$ cat src/rtl/imm_gen_arbiter.sv
// Round-robin arbiter that shares one registered immediate generator among
// N_REQ requesters. One grant per cycle; the response returns exactly one
// cycle later to the owning requester. Unsupported opcodes are replaced by
// a NOP toward the generator and flagged back to the requester.
module imm_gen_arbiter #(
   parameter int N_REQ = 2
) (
   input  logic                  clk,
   input  logic                  reset,
   input  logic [N_REQ-1:0]      req_valid,
   input  logic [N_REQ*32-1:0]   req_instr,
   output logic [N_REQ-1:0]      req_ready,
   input  logic                  flush,
   output logic [31:0]           gen_instruction,
   input  logic [31:0]           gen_imm,
   output logic [N_REQ-1:0]      resp_valid,
   output logic [31:0]           resp_imm,
   output logic                  resp_err,
   output logic                  busy,
   output logic [15:0]           conflict_cnt
);

   localparam int          PTR_W = $clog2(N_REQ);
   localparam logic [31:0] NOP   = 32'h0000_0013;

   function automatic logic is_supported(input logic [6:0] opcode);
      case (opcode)
         7'b0010011, 7'b0000011, 7'b0100011,
         7'b1100011, 7'b0110111, 7'b1101111: is_supported = 1'b1;
         default:                            is_supported = 1'b0;
      endcase
   endfunction

   logic [31:0]      instr_arr [N_REQ];
   logic [N_REQ-1:0] supported;

   logic [PTR_W-1:0] rr_ptr_reg, rr_ptr_next;
   logic             pipe_valid_reg;
   logic [PTR_W-1:0] pipe_owner_reg;
   logic             pipe_err_reg;
   logic [15:0]      conflict_cnt_reg;

   logic             grant_any;
   logic [PTR_W-1:0] grant_idx;
   logic             grant_sup;
   logic             contended;
   logic             show;

   // Unpack the flat instruction bus and decode opcode support per requester
   generate
      for (genvar gi = 0; gi < N_REQ; gi++) begin : g_req
         assign instr_arr[gi] = req_instr[32*gi +: 32];
         assign supported[gi] = is_supported(req_instr[32*gi +: 7]);
      end
   endgenerate

   // Round-robin search starting at rr_ptr; nothing is granted in reset or flush
   always_comb begin
      logic [PTR_W-1:0] idx;
      grant_any = 1'b0;
      grant_idx = '0;
      idx       = '0;
      if (reset && !flush) begin
         for (int k = 0; k < N_REQ; k++) begin
            idx = PTR_W'((int'(rr_ptr_reg) + k) % N_REQ);
            if (!grant_any && req_valid[idx]) begin
               grant_any = 1'b1;
               grant_idx = idx;
            end
         end
      end
   end

   // One-hot ready, generator drive and next pointer derived from the grant
   always_comb begin
      req_ready = '0;
      if (grant_any)
         req_ready[grant_idx] = 1'b1;
      grant_sup       = supported[grant_idx];
      gen_instruction = (grant_any && grant_sup) ? instr_arr[grant_idx] : NOP;
      if (grant_any)
         rr_ptr_next = (grant_idx == PTR_W'(N_REQ - 1)) ? '0 : grant_idx + 1'b1;
      else
         rr_ptr_next = rr_ptr_reg;
   end

   // Pointer and response pipeline; reset drops any entry in flight
   always_ff @(posedge clk or negedge reset) begin
      if (!reset) begin
         rr_ptr_reg     <= '0;
         pipe_valid_reg <= 1'b0;
         pipe_owner_reg <= '0;
         pipe_err_reg   <= 1'b0;
      end else begin
         rr_ptr_reg     <= rr_ptr_next;
         pipe_valid_reg <= grant_any;
         if (grant_any) begin
            pipe_owner_reg <= grant_idx;
            pipe_err_reg   <= !grant_sup;
         end
      end
   end

   assign contended = ($countones(req_valid) >= 2) && !flush;

   // Saturating count of cycles where two or more requesters compete
   always_ff @(posedge clk or negedge reset) begin
      if (!reset)
         conflict_cnt_reg <= '0;
      else if (contended && conflict_cnt_reg != 16'hFFFF)
         conflict_cnt_reg <= conflict_cnt_reg + 16'd1;
   end

   // Response presentation; flush kills it and the entry is simply lost
   always_comb begin
      show       = pipe_valid_reg && !flush;
      resp_valid = show ? (N_REQ'(1) << pipe_owner_reg) : '0;
      resp_imm   = (show && !pipe_err_reg) ? gen_imm : 32'h0;
      resp_err   = show && pipe_err_reg;
   end

   assign busy         = pipe_valid_reg;
   assign conflict_cnt = conflict_cnt_reg;

endmodule

$ cat config.mk
export PLATFORM = asap7
export DESIGN_NAME = imm_gen_arbiter
export DESIGN_NICKNAME = d
export VERILOG_FILES = /design/src/rtl/imm_gen_arbiter.sv
export SDC_FILE = /design/constraint.sdc
export NUM_CORES = 1
export LEC_CHECK = 0
export ABC_AREA = 1
export ABC_CLOCK_PERIOD_IN_PS = 320
export BUFFER_PORTS_ARGS = -buffer_cell BUFx2_ASAP7_75t_R
export CAP_MARGIN = 20
export CORE_MARGIN = 1
export CORE_UTILIZATION = 35
export CORNER = TC
export DETAILED_ROUTE_END_ITERATION = 12
export PLACE_DENSITY = 0.72
export SYNTH_ARGS = -nofsm -noshare
export SYNTH_HDL_FRONTEND = slang
export SYNTH_SLANG_ARGS = --single-unit
$ cat constraint.sdc
# times in ps, capacitances in fF
create_clock -name clk -period 320 [get_ports clk]
set_clock_uncertainty 5 [all_clocks]
set_input_delay 64 -clock clk [delete_from_list [all_inputs] [get_ports clk]]
set_output_delay 64 -clock clk [all_outputs]
set_load 2 [all_outputs]
==> impl_metrics.yaml <==
run_status:
  outcome: "finished with violations"
  failed_checks: "setup timing"
power:
  leakage_nw: 54.9
  power_density_nw_per_um2: 4520
  vdd_ir_drop_max_mv: 3.36
cts:
  clk_pin_slew_worst_paths_ps: 33
  htreeDepth: 1
  cts_tree: "built"
  clock_sinks: 20
  clock_path_buffers: 2
  cts-root-buf: "BUFx2"
  cts_buffers: 3
  clock_latency_ps: 46
setup_path:
  worst-r2r-cell-count: 8
  setup.worst_path.start_class: "flip-flop"
  rr_endpoint: "conflict_cnt[11]"
  r2r_setup_slack_ps: 25
  cp_data_arrival_time_ps: 293
  worstPathMaxFanout: 6
  r2r-start: "conflict_cnt[0]"
  setup.worst_path.end: "gen_instruction[26]"
  crit_type: "flip-flop to output pin"
  crit_path_end_kind: "output pin"
  critical_path_required_ps: 251
  cp-startpoint: "rr_ptr_reg"
synth:
  ys_warn_count: 1
  synth_common_cells: "58 x AOI21x1, 33 x INVx1, 32 x AND4x1"
  yosys-top-cells-area: "DFFASRHQNx1 20%, AOI21x1 18%, AND4x1 8.7%, AND3x1 7.0%, NAND2x1 5.8%"
  synth_most_common_cell: "AOI21x1"
  ys_ff_latch: 20
  avgSynthCellArea_sq_um: 0.117
  yosysUniqueCellTypes: 30
  ys_async_sr_fraction_pct: 100
  synth-seq-area-share_pct: 20.2
  synth_top_area_cell: "DFFASRHQNx1"
  synth_top_area_share_pct: 20.2
  synthFlopType: "DFFASRHQNx1"
  netlist_area_sq_um: 37.5
  synth_cells: 320
global_routing:
  track_usage_pct: 8.31
  grt_pass1_wl_mm: 1.69
  grt_remaining_overflow: 0
  grt_max_degree: 37
  grt_pass1_vias: 3664
sta:
  hold_viol: 0
  worstMarginPinSlew_ps: 80.2
  setup_tns_ps: -1154
  rsz0062_at_grt: "yes"
  maxSlewViolCount: 0
  slew_headroom_pct: 74.9
  fmax_mhz: 2770
  finalWorstSetupSlack_ps: -41.6
  setup_viol: 30
  layout_min_cycle_time_ps: 362
  fin_crit_sh_pct: 113
  worst_hold_slack_ps: 26.9
detailed_routing:
  first_iter_violations: 64
  routed_wl_mm: 1.07
  ant_nets: 0
  via_per_inst: 6.11
  drc: 0
  vias: 3757
  first_pass_iters: 3
  routedWlPerCell_um: 1.74
floorplan:
  fp-row-count: 38
  die_h_um: 12.3
  core_sq_um: 106
  dieArea_sq_um: 152
  io_pins: 187
  die_w_um: 12.3
  start_util_pct: 35.4
placement:
  gp_congestion: 0.563
  io_buffers: 184
  place_ws_ps: -7.54
  dp_hpwl_um: 920
  dp_cells: 606
final_layout:
  largest_reg_flops: 16
  n_antenna_cell: 0
  fillers: 604
  stdcell_count: 615
  drive_above_1_share_pct: 49.4
  area_delta_synth_final_pct: 50.3
  multiInputGateArea_sq_um: 25.7
  nets: 642
  seqCellArea_sq_um: 7.58
worst_hold_path:
  hp-class: "primary input to async pin"
run:
  cap_violations: 0
## layer usage
metal | vias up | share of wire, % | GRT usage [%] | wire, um
M1 | 1506 | - | - | -
M2 | 1907 | 34 | 17.4 | 368
M3 | 261 | 45 | 15.9 | 480
M4 | 83 | 13 | 3.92 | 139
M5 | 0 | 7.5 | 3.67 | 80
M6 | 0 | 0 | 0 | 0
M7 | - | 0 | 0 | 0
## cell usage in the layout, fill, tap and decap left out, drive strengths merged
| cell type | n |
|---|---|
| OR3 | 6 |
| XOR2 | 11 |
| NOR3 | 4 |
| BUF | 224 |
| OAI22 | 1 |
| NOR2 | 22 |
| INV | 38 |
| AND2 | 7 |
| OAI21 | 11 |
| AND4 | 32 |
| OR2 | 1 |
| AOI21 | 58 |
| NAND2 | 30 |
| AO21 | 9 |
| NAND3 | 8 |
| AND3 | 30 |
| DFFASRHQN | 20 |
| TIEHI | 22 |
| XNOR2 | 1 |
| OA21 | 4 |
## per-stage QoR
stage               total power (W)  util [%]  area, sq um
floorplan                  0.000178         -         38.4
global placement           0.000222      51.8         54.9
detailed placement         0.000224      51.8         54.9
CTS                        0.000256      52.8         55.9
global route               0.000266      53.2         56.3
finish                     0.000255      53.2         56.3
## cell families (layout without fill, tap and decap cells)
| family | Yosys count | after routing | share of synthesized area [%] |
|---|---|---|---|
| DFF | 20 | 20 | 20.2 |
| other | 1 | 22 | 0.117 |
| buffers and inverters | 64 | 262 | 10.9 |
| and+or+nand+nor | 140 | 140 | 38.5 |
| AOI/OAI and AO/OA | 83 | 83 | 25.1 |
| xor gates and xnor gates | 12 | 12 | 5.14 |
## how the worst min path moves through the flow
stage / startpoint / to / slack, ps / depth (start not counted)
5_1_grt: reset / conflict_cnt[14] / 27 / 2
2_1_floorplan: reset / busy / 38 / 0
6_report: reset / pipe_owner_reg / 27 / 2
4_1_cts: reset / conflict_cnt[14] / 29 / 2
3_5_place_dp: conflict_cnt[15] / conflict_cnt[15] / 51 / 1
3_3_place_gp: conflict_cnt[15] / conflict_cnt[15] / 51 / 1
## cell type report
cell class / instances / share of cell area (%)
Inverter: 38 / 3.18
Tap cell: 76 / 3.94
Sequential cell: 20 / 13.5
Multi-Input combinational cell: 235 / 45.7
Tie cell: 22 / 1.71
Clock buffer: 3 / 0.388
Timing Repair Buffer: 221 / 31.6
## worst max-delay path: stages, from the launching register on
cell,delay (ps)
DFFASRHQNx1,68
NAND2x1,19
AND2x4,23
NAND2x2,15
NAND3x1,23
NOR2x2,18
INVx4,16
BUFx4f,25
AOI21x1,10
BUFx2,23
## power breakdown
| group | total, W | switching (W) | leakage, nW | internal (W) |
|---|---|---|---|---|
| Combinational | 0.000142 | 0.0000742 | 51.4 | 0.0000677 |
| Clock | 0.0000314 | 0.0000216 | 0.205 | 0.00000983 |
| Sequential | 0.0000813 | 0.0000127 | 3.29 | 0.0000686 |
| Total | 0.000255 | 0.000109 | 54.9 | 0.000146 |
## timing repair
item | in CTS | in global routing
setup buffers | 1 | 3
endpoints found under the setup margin | 31 | 31
pin swaps | 4 | 0
hold buffers | 0 | 0
resized for setup | 27 | 4
gates cloned | 2 | 0
Note: power is estimated with default switching activity, not from simulation.
